### src/rtl/sipo_deser.sv
// Serial-in, parallel-out deserializer: collects N MSB-first bits framed by a
// start strobe and hands the word off through a registered valid/ready output.
module sipo_deser #(
  parameter int N = 4
) (
  input  logic         clk,
  input  logic         clr,
  input  logic         en,
  input  logic         start,
  input  logic         sin,
  output logic [N-1:0] q,
  output logic         q_valid,
  input  logic         q_ready,
  output logic         busy,
  output logic         overrun
);

  localparam int CW = (N > 2) ? $clog2(N) : 1;
  localparam logic [CW-1:0] LAST = CW'(N - 1);

  typedef enum logic {IDLE, SHIFT} state_t;

  state_t         state, state_n;
  logic [N-1:0]   sreg, sreg_n;
  logic [CW-1:0]  cnt, cnt_n;
  logic [N-1:0]   q_n;
  logic           q_valid_n, overrun_n;
  logic [N-1:0]   word;
  logic           done;

  always_ff @(posedge clk) begin
    if (!clr) begin
      state   <= IDLE;
      sreg    <= '0;
      cnt     <= '0;
      q       <= '0;
      q_valid <= 1'b0;
      overrun <= 1'b0;
    end else begin
      state   <= state_n;
      sreg    <= sreg_n;
      cnt     <= cnt_n;
      q       <= q_n;
      q_valid <= q_valid_n;
      overrun <= overrun_n;
    end
  end

  always_comb begin
    state_n   = state;
    sreg_n    = sreg;
    cnt_n     = cnt;
    q_n       = q;
    q_valid_n = q_valid;
    overrun_n = overrun;
    done      = 1'b0;
    word      = {sreg[N-2:0], sin};

    if (q_valid && q_ready)
      q_valid_n = 1'b0;

    case (state)
      IDLE: begin
        if (en && start) begin
          sreg_n  = word;
          cnt_n   = CW'(1);
          state_n = SHIFT;
        end
      end
      SHIFT: begin
        if (en) begin
          sreg_n = word;
          if (start) begin
            cnt_n = CW'(1);
          end else if (cnt == LAST) begin
            cnt_n   = '0;
            state_n = IDLE;
            done    = 1'b1;
          end else begin
            cnt_n = cnt + CW'(1);
          end
        end
      end
      default: state_n = IDLE;
    endcase

    // A consume on the completion edge frees the slot for the new word.
    if (done) begin
      if (!q_valid || q_ready) begin
        q_n       = word;
        q_valid_n = 1'b1;
      end else begin
        overrun_n = 1'b1;
      end
    end
  end

  assign busy = (state == SHIFT);

endmodule

### config.mk
export PLATFORM = ihp-sg13g2
export DESIGN_NAME = sipo_deser
export DESIGN_NICKNAME = d
export VERILOG_FILES = /design/src/rtl/sipo_deser.sv
export SDC_FILE = /design/constraint.sdc
export NUM_CORES = 1
export LEC_CHECK = 0
export BUFFER_PORTS_ARGS = -buffer_cell sg13g2_buf_2
export CAP_MARGIN = 20
export CORE_AREA = 25 25 88 91
export CTS_CLUSTER_DIAMETER = 200
export DETAILED_ROUTE_END_ITERATION = 6
export DIE_AREA = 0 0 113 116
export HOLD_SLACK_MARGIN = 0.05
export PLACE_DENSITY = 0.56
export SLEW_MARGIN = 30
export SYNTH_ARGS = -nofsm -noshare
export SYNTH_HDL_FRONTEND = slang
export SYNTH_SLANG_ARGS = --single-unit
export TNS_END_PERCENT = 20
### constraint.sdc
create_clock -name clk -period 1 [get_ports clk]
set_input_delay 0 -clock clk [delete_from_list [all_inputs] [get_ports clk]]
set_output_delay 0 -clock clk [all_outputs]
set_load 0.05 [all_outputs]
### ihp-sg13g2_excerpts/config.mk
# Some lines of ihp-sg13g2/config.mk
# The design's config.mk overrides what is set with ?=.
export DONT_USE_CELLS += \
sg13g2_lgcp_1 \
sg13g2_sighold \
sg13g2_slgcp_1 \
sg13g2_dfrbp_2
export MIN_ROUTING_LAYER    ?= Metal2
export MAX_ROUTING_LAYER    ?= Metal5
### ihp-sg13g2_excerpts/tech.lef
# Some lines of ihp-sg13g2/lef/sg13g2_tech.lef
LAYER Metal2
  TYPE ROUTING ;
  DIRECTION VERTICAL ;
  PITCH 0.48 ;
  WIDTH 0.20 ;
END Metal2
LAYER Metal3
  TYPE ROUTING ;
  DIRECTION HORIZONTAL ;
  PITCH 0.42 ;
  WIDTH 0.20 ;
END Metal3
LAYER Metal4
  TYPE ROUTING ;
  DIRECTION VERTICAL ;
  PITCH 0.48 ;
  WIDTH 0.20 ;
END Metal4
LAYER Metal5
  TYPE ROUTING ;
  DIRECTION HORIZONTAL ;
  PITCH 0.42 ;
  WIDTH 0.20 ;
END Metal5
# Some lines of ihp-sg13g2/lef/sg13g2_stdcell.lef
SITE CoreSite
  CLASS CORE ;
  SIZE 0.48 BY 3.78 ;
END CoreSite
### ihp-sg13g2_excerpts/setRC.tcl
# Some lines of ihp-sg13g2/setRC.tcl
# kohm/um and pF/um, for estimates until the routed wires are extracted.
set_layer_rc -layer Metal2 -resistance 2.53519E-03 -capacitance 1.69121E-04
set_layer_rc -layer Metal3 -resistance 1.54329E-03 -capacitance 1.82832E-04
set_layer_rc -layer Metal4 -resistance 6.31424E-04 -capacitance 1.66454E-04
set_layer_rc -layer Metal5 -resistance 6.84051E-04 -capacitance 8.57431E-05
set_wire_rc -signal -resistance 2.07259E-03 -capacitance 1.73072E-04
set_wire_rc -clock -resistance 2.48603E-03 -capacitance 1.44812E-04
### ihp-sg13g2_excerpts/cells.lib
/* Excerpt of the cell library that the flow read, with its values unchanged. It holds, for a
   selection of cell families, the type with the most instances after synthesis of the first run.
   Some cells of the worst setup path after layout of the first run are included. Some of that
   path's arcs have their delay table, with only the index points near the path's slews and loads.
   Of an arc's conditions, only those that set its delay on the path are kept. The other tables are
   samples, cut to their first index points. Other cells, attributes and tables are omitted. */
/* ihp-sg13g2/lib/sg13g2_stdcell_typ_1p20V_25C.lib */
library (sg13g2_stdcell_typ_1p20V_25C) {
  delay_model : table_lookup;
  capacitive_load_unit (1,pf);
  leakage_power_unit : "1pW";
  time_unit : "1ns";
  voltage_unit : "1V";
  nom_temperature : 25;
  nom_voltage : 1.2;
  operating_conditions (sg13g2_stdcell_typ_1p20V_25C) {
    process : 1;
    temperature : 25;
    voltage : 1.2;
  }
  power_lut_template (POWER_7x7ds1) {
    variable_1 : input_transition_time;
    variable_2 : total_output_net_capacitance;
  }
  lu_table_template (TIMING_DELAY_7x7ds1) {
    variable_1 : input_net_transition;
    variable_2 : total_output_net_capacitance;
  }
  power_lut_template (passive_POWER_7x1ds1) {
    variable_1 : input_transition_time;
  }
  cell (sg13g2_and2_1) {
    area : 9.072;
    cell_leakage_power : 137.61;
    pin (X) {
      direction : "output";
      function : "(A*B)";
    }
    pin (A) {
      direction : "input";
      capacitance : 0.00254256;
    }
    pin (B) {
      direction : "input";
      capacitance : 0.00253612;
    }
  }
  cell (sg13g2_buf_2) {
    area : 9.072;
    pin (X) {
      direction : "output";
      function : "A";
      timing () {
        related_pin : "A";
        timing_sense : positive_unate;
        timing_type : combinational;
        cell_fall (TIMING_DELAY_7x7ds1) {
          index_1 ("0.0186, 0.0966, 0.174");
          index_2 ("0.001, 0.0468");
          values ( \
            "0.0610477, 0.122568", \
            "0.0973287, 0.160149", \
            "0.121182, 0.185907" \
          );
        }
      }
    }
    pin (A) {
      direction : "input";
      capacitance : 0.00261926;
    }
  }
  cell (sg13g2_dfrbpq_1) {
    area : 48.9888;
    cell_leakage_power : 510.516;
    pin (Q) {
      direction : "output";
      function : "IQ";
    }
    pin (CLK) {
      direction : "input";
      capacitance : 0.00276968;
      internal_power () {
        rise_power (passive_POWER_7x1ds1) {
          index_1 ("0.0186, 0.0966, 0.174");
          values ( \
            "0.0110468, 0.0106605, 0.0106869" \
          );
        }
      }
    }
    pin (D) {
      direction : "input";
      capacitance : 0.00141962;
    }
    pin (RESET_B) {
      direction : "input";
      capacitance : 0.00508666;
    }
    ff (IQ,IQN) {
      clear : "RESET_B'";
      clocked_on : "CLK";
      next_state : "D";
    }
  }
  cell (sg13g2_dlygate4sd3_1) {
    area : 16.3296;
    pin (X) {
      direction : "output";
      function : "A";
      timing () {
        related_pin : "A";
        timing_sense : positive_unate;
        timing_type : combinational;
        cell_fall (TIMING_DELAY_7x7ds1) {
          index_1 ("0.0186, 0.0966");
          index_2 ("0.001, 0.0234, 0.039");
          values ( \
            "0.35893, 0.437052, 0.476526", \
            "0.402075, 0.480173, 0.51913" \
          );
        }
      }
    }
    pin (A) {
      direction : "input";
      capacitance : 0.00150175;
    }
  }
  cell (sg13g2_mux2_1) {
    area : 18.144;
    cell_leakage_power : 246.339;
    pin (X) {
      direction : "output";
      function : "(!S*A0)+(S*A1)";
      timing () {
        related_pin : "S";
        timing_sense : negative_unate;
        timing_type : combinational;
        when : "(A0 * !A1)";
        cell_fall (TIMING_DELAY_7x7ds1) {
          index_1 ("0.174, 0.3294");
          index_2 ("0.001, 0.0234");
          values ( \
            "0.193266, 0.259153", \
            "0.223782, 0.289763" \
          );
        }
      }
      internal_power () {
        related_pin : "S";
        rise_power (POWER_7x7ds1) {
          index_1 ("0.0186, 0.0966, 0.174");
          index_2 ("0.001, 0.0234");
          values ( \
            "0.00907677, 0.00945737", \
            "0.00898543, 0.00934673", \
            "0.00895423, 0.00924473" \
          );
        }
      }
    }
    pin (A0) {
      direction : "input";
      capacitance : 0.00278055;
    }
    pin (A1) {
      direction : "input";
      capacitance : 0.00288461;
    }
    pin (S) {
      direction : "input";
      capacitance : 0.00505031;
    }
  }
  cell (sg13g2_nand2b_1) {
    area : 9.072;
    pin (Y) {
      direction : "output";
      function : "!(!A_N*B)";
      timing () {
        related_pin : "A_N";
        timing_sense : positive_unate;
        timing_type : combinational;
        cell_fall (TIMING_DELAY_7x7ds1) {
          index_1 ("0.0186, 0.0966");
          index_2 ("0.001, 0.0234, 0.039");
          values ( \
            "0.0626503, 0.158686, 0.222765", \
            "0.0948581, 0.191487, 0.25572" \
          );
        }
      }
    }
    pin (A_N) {
      direction : "input";
      capacitance : 0.00224218;
    }
    pin (B) {
      direction : "input";
      capacitance : 0.00302537;
    }
  }
  cell (sg13g2_nor3_2) {
    area : 16.3296;
    pin (Y) {
      direction : "output";
      function : "!(A+B+C)";
      timing () {
        related_pin : "A";
        timing_sense : negative_unate;
        timing_type : combinational;
        cell_rise (TIMING_DELAY_7x7ds1) {
          index_1 ("0.0186, 0.0966, 0.174");
          index_2 ("0.001, 0.0468");
          values ( \
            "0.0698204, 0.274513", \
            "0.0948904, 0.301871", \
            "0.109775, 0.323608" \
          );
        }
      }
    }
    pin (A) {
      direction : "input";
      capacitance : 0.00575969;
    }
    pin (B) {
      direction : "input";
      capacitance : 0.0057518;
    }
    pin (C) {
      direction : "input";
      capacitance : 0.00557185;
    }
  }
}
Word-level counts from Yosys, hierarchy flattened
Index checks and enable logic that the tools add are counted.
Word-level totals
  register bits after elaboration: 12
  bits of input ports: 6
  output and inout port bits: 7
  logic and storage cells: 39
Operators by class
  equality and inequality tests: 3
  reduce and logical (&&, ||, !) cells: 7
  muxes and demuxes: 20
  bitwise operators: 2
  $add $sub $neg: 1
Operators with widths (number)
  1-bit two-way mux: 11
  2-bit two-way mux: 4
  3-bit two-way mux: 2
  3-bit one-hot mux with 2 select lines: 1
  2-bit AND reduction: 3
  2-bit != test (second input constant): 2
  2-bit one-hot mux with 2 select lines: 1
  2-bit by 1-bit adder with 2-bit output (second input constant): 1
  2-bit == test (second input constant): 1
  1-bit logical AND: 2
  1-bit NOT: 2
  1-bit one-hot mux with 2 select lines: 1
  1-bit logical NOT: 1
  1-bit logical OR: 1

Longest topological paths before layout
Gate-level depths: netlist of the first run.
  word-level depth: 6
  mapped depth: 3
  mapped depth without buffers: 3

Worst setup path before layout of the first run
Ideal clock, no wire load.
  path kind: flip-flop to flip-flop
  start: reg state (netlist: busy)
  end: reg q[0]
  data arrival time: 0.896 ns
  slack: -0.017 ns
  data required time: 0.878 ns
  cell stages (with the launch flop): 4
  path through: dfrbpq_1 > nand3_1 > nor3_2 > mux2_1
Between the ends
  word-level cells in the longest chain between the ends: 2
RTL lines
  start, declared: line 23  | state_t state, state_n;
  start signal, assigned: line 40  | state <= state_n;
  1-bit two-way mux: line 62  | case (state)
  2-bit AND reduction (no source line)
  end signal, assigned: line 43  | q <= q_n;
  end, declared: line 11  | output logic [N-1:0] q,
No other way between the ends.
A chain may end at the register's enable or synchronous reset.

Final worst setup path of the first run
  start: in start
  end: reg q[3]
Between the ends
  word-level cells in the longest chain between the ends: 4
RTL lines
  start, declared: line 9  | input logic start,
  1-bit two-way mux: line 73  | if (start) begin
  1-bit two-way mux: line 71  | if (en) begin
  1-bit two-way mux: line 62
  2-bit AND reduction (no source line)
No other way between the ends.

Cells and area after synthesis of the first run, for the excerpt's cell types
Instances and area
  and2_1: number 13, area 117.9 um^2
  dfrbpq_1: number 12, area 587.9 um^2
  mux2_1: number 7, area 127.0 um^2
  nand2b_1: number 4, area 36.3 um^2
  nor3_2: number 1, area 16.3 um^2
  types not in the excerpt (14): number 17, area 156.0 um^2
  all cells: number 54, area 1041.4 um^2

Cell delays on the worst setup path of the routed design of the first run
With extracted wires. A load is pins plus wire; the timer also models wire resistance, so a delay can differ from the table's value at that load.
Start of the path
  path kind: input port to flip-flop
  input arrival: 0.0000 ns
Arcs
  dlygate4sd3_1: arc A -> X, transitions fall -> fall, input wire delay 0.0000 ns, slew at the input 0.0001 ns, fanout 1, load 0.0037 pF, cell delay 0.3581 ns
  buf_2: arc A -> X, transitions fall -> fall, input wire delay 0.0000 ns, slew at the input 0.0388 ns, fanout 4, load 0.0150 pF, cell delay 0.0893 ns
  nand2b_1: arc A_N -> Y, transitions fall -> fall, input wire delay 0.0001 ns, slew at the input 0.0354 ns, fanout 4, load 0.0186 pF, cell delay 0.1451 ns
  nor3_2: arc A -> Y, transitions fall -> rise, input wire delay 0.0003 ns, slew at the input 0.1189 ns, fanout 4, load 0.0242 pF, cell delay 0.2051 ns
  mux2_1: arc S -> X, transitions rise -> fall, input wire delay 0.0003 ns, slew at the input 0.1878 ns, fanout 1, load 0.0020 pF, cell delay 0.1991 ns
At the end point
  data arrival time: 0.9974 ns
  data required time: 1.0702 ns
  slack: 0.0727 ns

==> results.md, run 1 <==
Outcome:
- The flow ran to the end, and the final reports show no timing, DRC or antenna violations.

Floorplanning:
- The floorplan step defined a core boundary enclosing around 0.0040 mm^2.
- The die covers 0.0131 mm^2.
- The total number of tap cells is 0.
- The floorplan step set the die width to between 100 and 150 um.
- In this run the count of I/O pins placed on the die edge is 13.
- The initial core utilization is 0.260.
- The chip height is around 120 um.
- The placement row count is 17.

Synthesis:
- The area share of the leading cell type in the synthesized netlist is 0.564.
- Of the synthesized area, sequential elements account for 0.564.
- The most common flop cell mapped by yosys is dfrbpq_1.
- The mapped netlist covers about 0.0010 mm^2.
- By instance count, the leading cell after synthesis is and2_1.
- In this run, distinct cell masters in the synthesized netlist total 19.
- The flip-flop and latch count after synthesis is 12.
- For this run, the number of Yosys warnings is 1.
- The cell accounting for the most synthesized area is dfrbpq_1.
- By area the synthesized netlist is led by dfrbpq_1 56%, mux2_1 12%, and2_1 11%.
- Synthesis produced 54 cells.
- After synthesis, the most frequently instantiated cells are 13 x and2_1, 12 x dfrbpq_1, 7 x mux2_1, 4 x nand2b_1.
- The average cell area after synthesis is roughly 19 um^2.

Drt:
- The final layout contains routed wiring with a total length of between 1500 and 2000 um.
- After detailed routing, the Metal4 layer carries 0 um of wire.
- The detailed-routing iteration count for the pre-antenna-repair pass is 2.
- After detailed routing, the wire length on Metal2 is 894 um.
- Wire segments on Metal3 add up to 768 um in the final route.
- After detailed routing, the number of remaining DRC violations is 0.
- Dividing the detail-routed wire length by the instance count gives approximately 20 um.
- The detail route stage leaves a number of antenna-violating nets equal to 0.
- The detailed router placed 413 vias in this run.
- Using the TritonRoute via totals, the vias-per-cell ratio works out to around 5.
- In this run, the number of DRC markers left after iteration 0 of detailed routing was 14.

Critical path:
- STA classifies the critical path endpoint as a register.
- The category of the most critical setup path is in2reg.
- The origin of the critical flop-to-flop path is cnt[0].
- The cell count of the worst reg-to-reg path is 3.
- The end of the worst register-to-register path is q[3].
- The arrival time at the worst endpoint is 1.00 ns.
- The worst setup path is launched from an input pin.
- Across all register-to-register paths, the minimum setup slack is between 0.1 and 0.15 ns.
- The peak fanout along the critical path is 4.
- At the worst endpoint, the required time is roughly 1.1 ns.

STA:
- The number of slew-limit violations in the final report was 0.
- The total count of hold-check failures in the final report was 0.
- After routing, the total negative slack on setup checks comes to 0 ns.
- Static timing analysis puts the maximum clock frequency at around 1.1 GHz.
- The worst relative slew slack is 0.892.
- Dividing the final minimum period by the clock period gives 0.927.
- The number of max-fanout violations in the final report is 0.
- Setup repair after global routing left no endpoint under its margin.
- In the post-route analysis, the smallest setup slack over all paths is just over 0.07 ns.
- Across the routed clock network, the largest skew measured is 0.00859 ns.
- Setup violations remaining at the end of the flow were counted as 0.
- The final critical delay including setup and external delays is roughly 0.93 ns.
- The actual slew at the worst max-slew pin is about 0.27 ns.

Job:
- Across the run, the number of max-cap violations was 0.

Layout:
- After routing the design area is around 0.0013 mm^2.
- The area growth from synthesis to final layout is 23.9%.
- The number of standard cells in the final layout excluding fillers is 83.
- Of the cells placed in the final design, the portion with a size suffix greater than 1 is 0.205.
- The number of nets at the end of the flow is 90.
- The post-layout utilization of the core is 0.322.
- 0 antenna diodes ended up in the layout.

Place:
- The instance area after placement is between 0.001 and 0.0015 mm^2.
- Summed over all nets, the half-perimeter wirelength after detailed placement is 1340 um.
- At the end of routability-driven placement, the weighted congestion stood at between 0.4 and 0.5.
- The number of cells after detailed placement is 78.
- Timing analysis after detailed placement gives a worst setup slack of about 0.11 ns.
- Buffers placed on the I/O ports in this run total 12.

Clock tree:
- The cell sitting at the root of the clock tree is a buf_2.
- The deepest level of the CTS H-tree is 1.
- The clock input transition at the sequential cells of the worst setup and hold paths is approximately 0.070 ns.
- TritonCTS built the clock tree.
- In this run the deepest clock path goes through 2 buffers.
- The number of buffers inserted to repair setup after CTS is 0.
- The source-to-sink clock delay at the later pin of the worst-skew pair is between 0.15 and 0.2 ns.
- CTS saw 12 sinks.
- The total clock buffers created by CTS is 3.

Global route:
- The total routing resource utilization after global routing is 0.0190.
- The total congestion overflow is 0.
- The wire length of the first global-routing pass is around 2600 um.
- The pin count of the biggest net entering global routing is 9.
- The number of global-route vias before repair was between 400 and 500.
- The initial antenna violation count is 0.

Hold path:
- The worst hold path startpoint is en.
- The path class of the tightest hold or removal check is in2reg.
- The worst hold path terminates at busy.
- The number of cells on the worst hold path is 3.

Power:
- For this design the ratio of total power to cell area is 685 mW/mm^2.
- IR analysis of the VDD net gives a maximum drop of between 0.0015 and 0.002 V.
- The analysis attributes to cell leakage a power of approximately 170 nW.
[through the flow]
step | total power [W] | hold WS [ns]
after CTS | 0.000891 | 0.0575
after global routing | 0.000914 | 0.0796
after detailed placement | 0.000723 | 0.232
after floorplan | 0.000704 | 0.108
final | 0.000884 | 0.0628
after global placement | 0.000721 | 0.220
[sequential cells by signal (all words and copies together) (netlist names)]
register and cells:
overrun 1, q 4, sreg 3, busy 1, q_valid 1, cnt 2
[power breakdown]
| group | internal [W] | switching (W) |
|---|---|---|
| combinational | 0.0000239 | 0.0000277 |
| clock | 0.0000713 | 0.000101 |
| sequential | 0.000655 | 0.00000545 |
| total | 0.000750 | 0.000134 |
[worst max-delay path by stage]
stage	cells after the start	slack [ns]	start	endpoint
final	5	0.07	start	q[3]
after CTS	5	0.07	start	q[3]
after global placement	3	0.13	busy	q[3]
after global routing	5	0.03	start	q[3]
after floorplan	3	0.09	busy	q[0]
after detailed placement	3	0.11	cnt[0]	q[3]
[placed cells by master (no fill, tap or decap), types with 2 or more instances in the layout]
master / count
tiehi: 12
o21ai_1: 2
inv_1: 2
and2_1: 13
mux2_1: 7
dfrbpq_1: 11
nand2b_1: 4
buf_2: 15
buf_1: 3
nand3_1: 2
[logic make-up after synthesis]
family | Yosys count | synth area share
and+or+nand+nor | 26 | 0.235
AOI/OAI and AO/OA | 5 | 0.0540
DFF | 12 | 0.564
other | 1 | 0.00697
buffers and inverters | 3 | 0.0174
muxes | 7 | 0.122
[worst max-delay path, stage by stage]
cell           delay [ns]
dlygate4sd3_1        0.36
buf_2                0.09
nand2b_1             0.15
nor3_2               0.21
mux2_1               0.20
[area by class of cell]
cell class	count	area (um^2)
Clock buffer	4	34.5
Fill cell	284	2720
Inverter	2	10.9
Multi-Input combinational cell	38	428
Sequential cell	12	590
Tie cell	12	87.1
Timing Repair Buffer	15	140
[routing by layer]
metal,track usage,part of all wire
Metal2,0.0429,0.54
Metal4,0,0
Metal3,0.0339,0.46
Metal5,0,0
[timing repair]
| item | in CTS | in global routing |
|---|---|---|
| endpoints found under the setup margin | 0 | 0 |
| gates resized for setup | 0 | 0 |
| endpoints found under the hold margin | 1 | 0 |
| hold buffers | 1 | 0 |
Power figures use the tool's default switching activity.
==> run 2: changes to the inputs <==
--- a/config.mk
+++ b/config.mk
@@ -11,6 +11,7 @@
 export CTS_CLUSTER_DIAMETER = 200
 export DETAILED_ROUTE_END_ITERATION = 6
 export DIE_AREA = 0 0 113 116
+export GPL_TIMING_DRIVEN = 0
 export HOLD_SLACK_MARGIN = 0.05
 export PLACE_DENSITY = 0.56
 export SLEW_MARGIN = 30
==> constraint.sdc (replaced) <==
create_clock -name clk -period 1 [get_ports clk]
set_input_delay 0 -clock clk [delete_from_list [all_inputs] [get_ports clk]]
set_output_delay 0 -clock clk [all_outputs]
set_load 0.1 [all_outputs]
==> run 2 against run 1 <==
Net effect:
- sequential cell count is the same
- hold slack lost 0.014 ns
- first-iteration DRC count grew 64%
- die area unchanged
- clock power is 5% higher
- clock skew fell by 0.0070 ns
- largest cell class unchanged
- utilization grew 0.63 points
- sequential power barely moved
- setup slack improved by 0.0067 ns
- final area increased by 2.0%
- total power up 2.0%
==> results.md, run 2 (same netlist as run 1, synthesis figures left out) <==
Critical path:
- In this run the worst path has a maximum fanout of 4.
- Data on the critical path is required at its endpoint by 1.07 ns.
- Traced cell by cell, the critical path runs through nand3_1 > nor3_2 > mux2_1.
- In this run the worst setup path begins at cnt[0].
- In this run the critical register-to-register path is launched from cnt[0].
- For this run, the slowest stage of the critical path takes 0.23 ns.
- The startpoint type of the worst setup path is a register.
- The worst register-to-register path has a setup slack of around 0.08 ns.
- The slowest stage of the critical path is the dfrbpq_1 cell.
- For the worst flop-to-flop path, the logic depth is 3.
- The endpoint identified for the worst register-to-register timing path is q[3].
- The category of the most critical setup path is reg2reg.
- Data arrives at the worst endpoint at 0.99 ns.
- The endpoint type of the worst setup path is a register.

Power:
- Dividing total power by cell area gives a power density of ~700 mW/mm^2.
- The internal power component is between 0.0007 and 0.0008 W.
- Summed over all nets, the switching power comes to 0.000147 W.
- The sequential group share of total power is 0.732.
- The net switching fraction of the power is 0.163.
- The peak supply drop is 0.00394 V.
- The proportion of power drawn by the clock network is 0.200.
- After layout, the design draws a total of about 0.00090 W.
- The analysis attributes to cell leakage a power of approximately 170 nW.
- The combinational fraction of design power is 0.068.

Drt:
- The DRC violation total after the first TritonRoute iteration is 23.
- Detailed routing placed a total of 27 um of wire on Metal4.
- For this block, wires on Metal2 add up to approximately 840 um.
- In this run the top signal layer used is Metal4.
- The remaining antenna violation count after routing is 0.
- After detailed routing, the number of remaining DRC violations is 0.
- Using the TritonRoute via totals, the vias-per-cell ratio works out to 5.13.
- The overall routed net length is approximately 1800 um.
- The pre-antenna-repair detailed-routing pass consisted of 4 iterations.
- Dividing the detail-routed wire length by the instance count gives ~21 um.
- The routed design uses 906 um of Metal3 wire.
- The number of vias after detailed routing is ~430.

Clock tree:
- In this run the clock root is driven by a buf_2.
- The clock sink count is 12.
- Counting the buffers created by CTS gives 3.
- The clock passes through at most 2 buffers.
- The deepest level of the CTS H-tree is 1.
- For the worst-skew pair, the clock arrives at the later sink with an insertion delay of ~0.18 ns.
- The CTS tree is done.
- The clock input transition at the sequential cells of the worst setup and hold paths is 0.07 ns.
- The number of buffers inserted to repair setup after CTS is 0.

Layout:
- In the final layout, the multi-input gates occupy 434 um^2.
- The flip-flop count of the largest register after layout is 4.
- The number of antenna diodes in the final layout is 0.
- In the layout the commonest cells are 15 x buf_2, 13 x and2_1, 12 x tiehi.
- The most common library cell in the layout ignoring fill and taps is buf_2.
- In the final layout, the registers with the most flip-flops are q: 4 flops, sreg: 3 flops, cnt: 2 flops.
- q holds more flip-flops than any other register.
- Of the cells placed in the final design, the portion with a size suffix greater than 1 is 0.238.
- In the final layout, flip-flops and latches occupy about 590 um^2.
- Relative to the synthesized area, the layout overhead comes to 26.3%.
- The finished cells cover approximately 0.0013 mm^2.
- The number of fillers in the final layout is approximately 270.
- At the end of the flow, the number of nets in the layout was 91.

STA:
- The tightest hold path in the finished design has a slack of a little under 0.05 ns.
- The number of failing setup endpoints in the final timing report is 0.
- The final cycle utilization of the critical path is 0.921.
- Adding up every negative setup slack in the final design gives 0 ns.
- The final critical delay including setup and external delays is a little over 0.9 ns.
- Setup repair after global routing left no endpoint under its margin.
- Measured against its own limit, the worst slew margin works out to 0.895.
- The actual slew at the worst max-slew pin is 0.264 ns.
- Clock skew on the completed layout was measured at 0.00162 ns.
- The number of max-fanout violations in the final report came to 0.
- The number of slew-limit violations in the final report is 0.
- The total count of hold-check failures in the final report is 0.
- Static timing analysis puts the maximum clock frequency at 1.09 GHz.

Floorplanning:
- In this run the core area contains 17 standard-cell rows.
- The total number of tap cells is 0.
- The die area is approximately 0.013 mm^2.
- During I/O placement, the number of pins put on the boundary was 13.
- For this configuration, the core starts out at a cell density of 0.260.
- The die is 113 um wide.
- In this run the vertical extent of the chip is 116 um.
- The floorplan core area is approximately 0.0040 mm^2.

Place:
- Routability-driven placement finished with a final weighted congestion of approximately 0.5.
- Detailed placement ended at an HPWL of approximately 1400 um.
- The number of input and output port buffers inserted is 12.
- Summing all placed instances gives a cell area of approximately 0.0012 mm^2.

Global route:
- The initial antenna violation count is 0.
- The total overflow left after global routing is 0.
- The first global-routing pass estimated 2760 um of wire.
- The total routing resource utilization after global routing is 0.0204.
- The pin count of the biggest net entering global routing is 9.
- The number of global-route vias before repair is 450.

Job:
- The number of max-cap violations is 0.

Hold path:
- The path with the worst hold slack has its endpoint at cnt[1].
- The tightest min-delay check is of the in2reg type.
- The startpoint identified for the worst hold timing path is clr.
- The number of cells on the worst hold path is 3.

Outcome:
- The run finished with clean final reports.
run 2: cell count changes in the layout (fill, tap and decap cells not counted):
cell	change
dfrbpq_1	-2
dfrbpq_2	+2
dlygate4sd3_1	+1
nand2b_1	-1
nand2b_2	+1
run 2: per-layer routing:
metal,vias up,track usage
Metal5,-,0
Metal3,6,0.0370
Metal2,187,0.0450
Metal1,238,-
Metal4,0,0
run 2: layout make-up:
type	instances	share of cell area
multi-input cells	38	0.330
plain buffers	1	0.00552
flip-flops and latches	12	0.451
inverters	2	0.00828
clock buffers	4	0.0262
tie cells	12	0.0662
repair buffers	15	0.113
run 2: critical path, delay by kind of cell, from the launching register on:
kind	cells	cell delay (ns)
and+or+nand+nor	2	0.37
muxes	1	0.21
DFF	1	0.23
run 2: power by group through the flow:
stage          clock network [W]  logic [W]  registers [W]
2_1_floorplan                  0  0.0000275       0.000681
3_3_place_gp                   0  0.0000524       0.000673
3_5_place_dp                   0  0.0000541       0.000674
4_1_cts                 0.000190  0.0000606       0.000658
5_1_grt                 0.000209  0.0000677       0.000658
6_report                0.000180  0.0000616       0.000660
run 2: worst max-delay path by stage:
stage,cells after the start,end,slack [ns]
floorplan,3,q[0],0.008
global placement,3,q[0],0.09
detailed placement,3,q[3],0.08
CTS,5,q[3],0.04
global route,3,q[3],0.001
finish,3,q[3],0.08
run 2: repair_timing:
item / CTS / global route
hold buffers: 2 / 0
gates resized for setup: 0 / 2
hold endpoints to repair: 2 / 0
endpoints found under the setup margin: 0 / 5
run 2: stage by stage:
| step | utilization | cells | worst slack (ns) |
|---|---|---|---|
| CTS | 0.326 | 84 | 0.0413 |
| global route | 0.328 | 84 | 0.00146 |
| finish | 0.328 | 84 | 0.0794 |
| floorplan | - | 65 | 0.00785 |
| global placement | 0.308 | 77 | 0.0862 |
| detailed placement | 0.310 | 78 | 0.0813 |
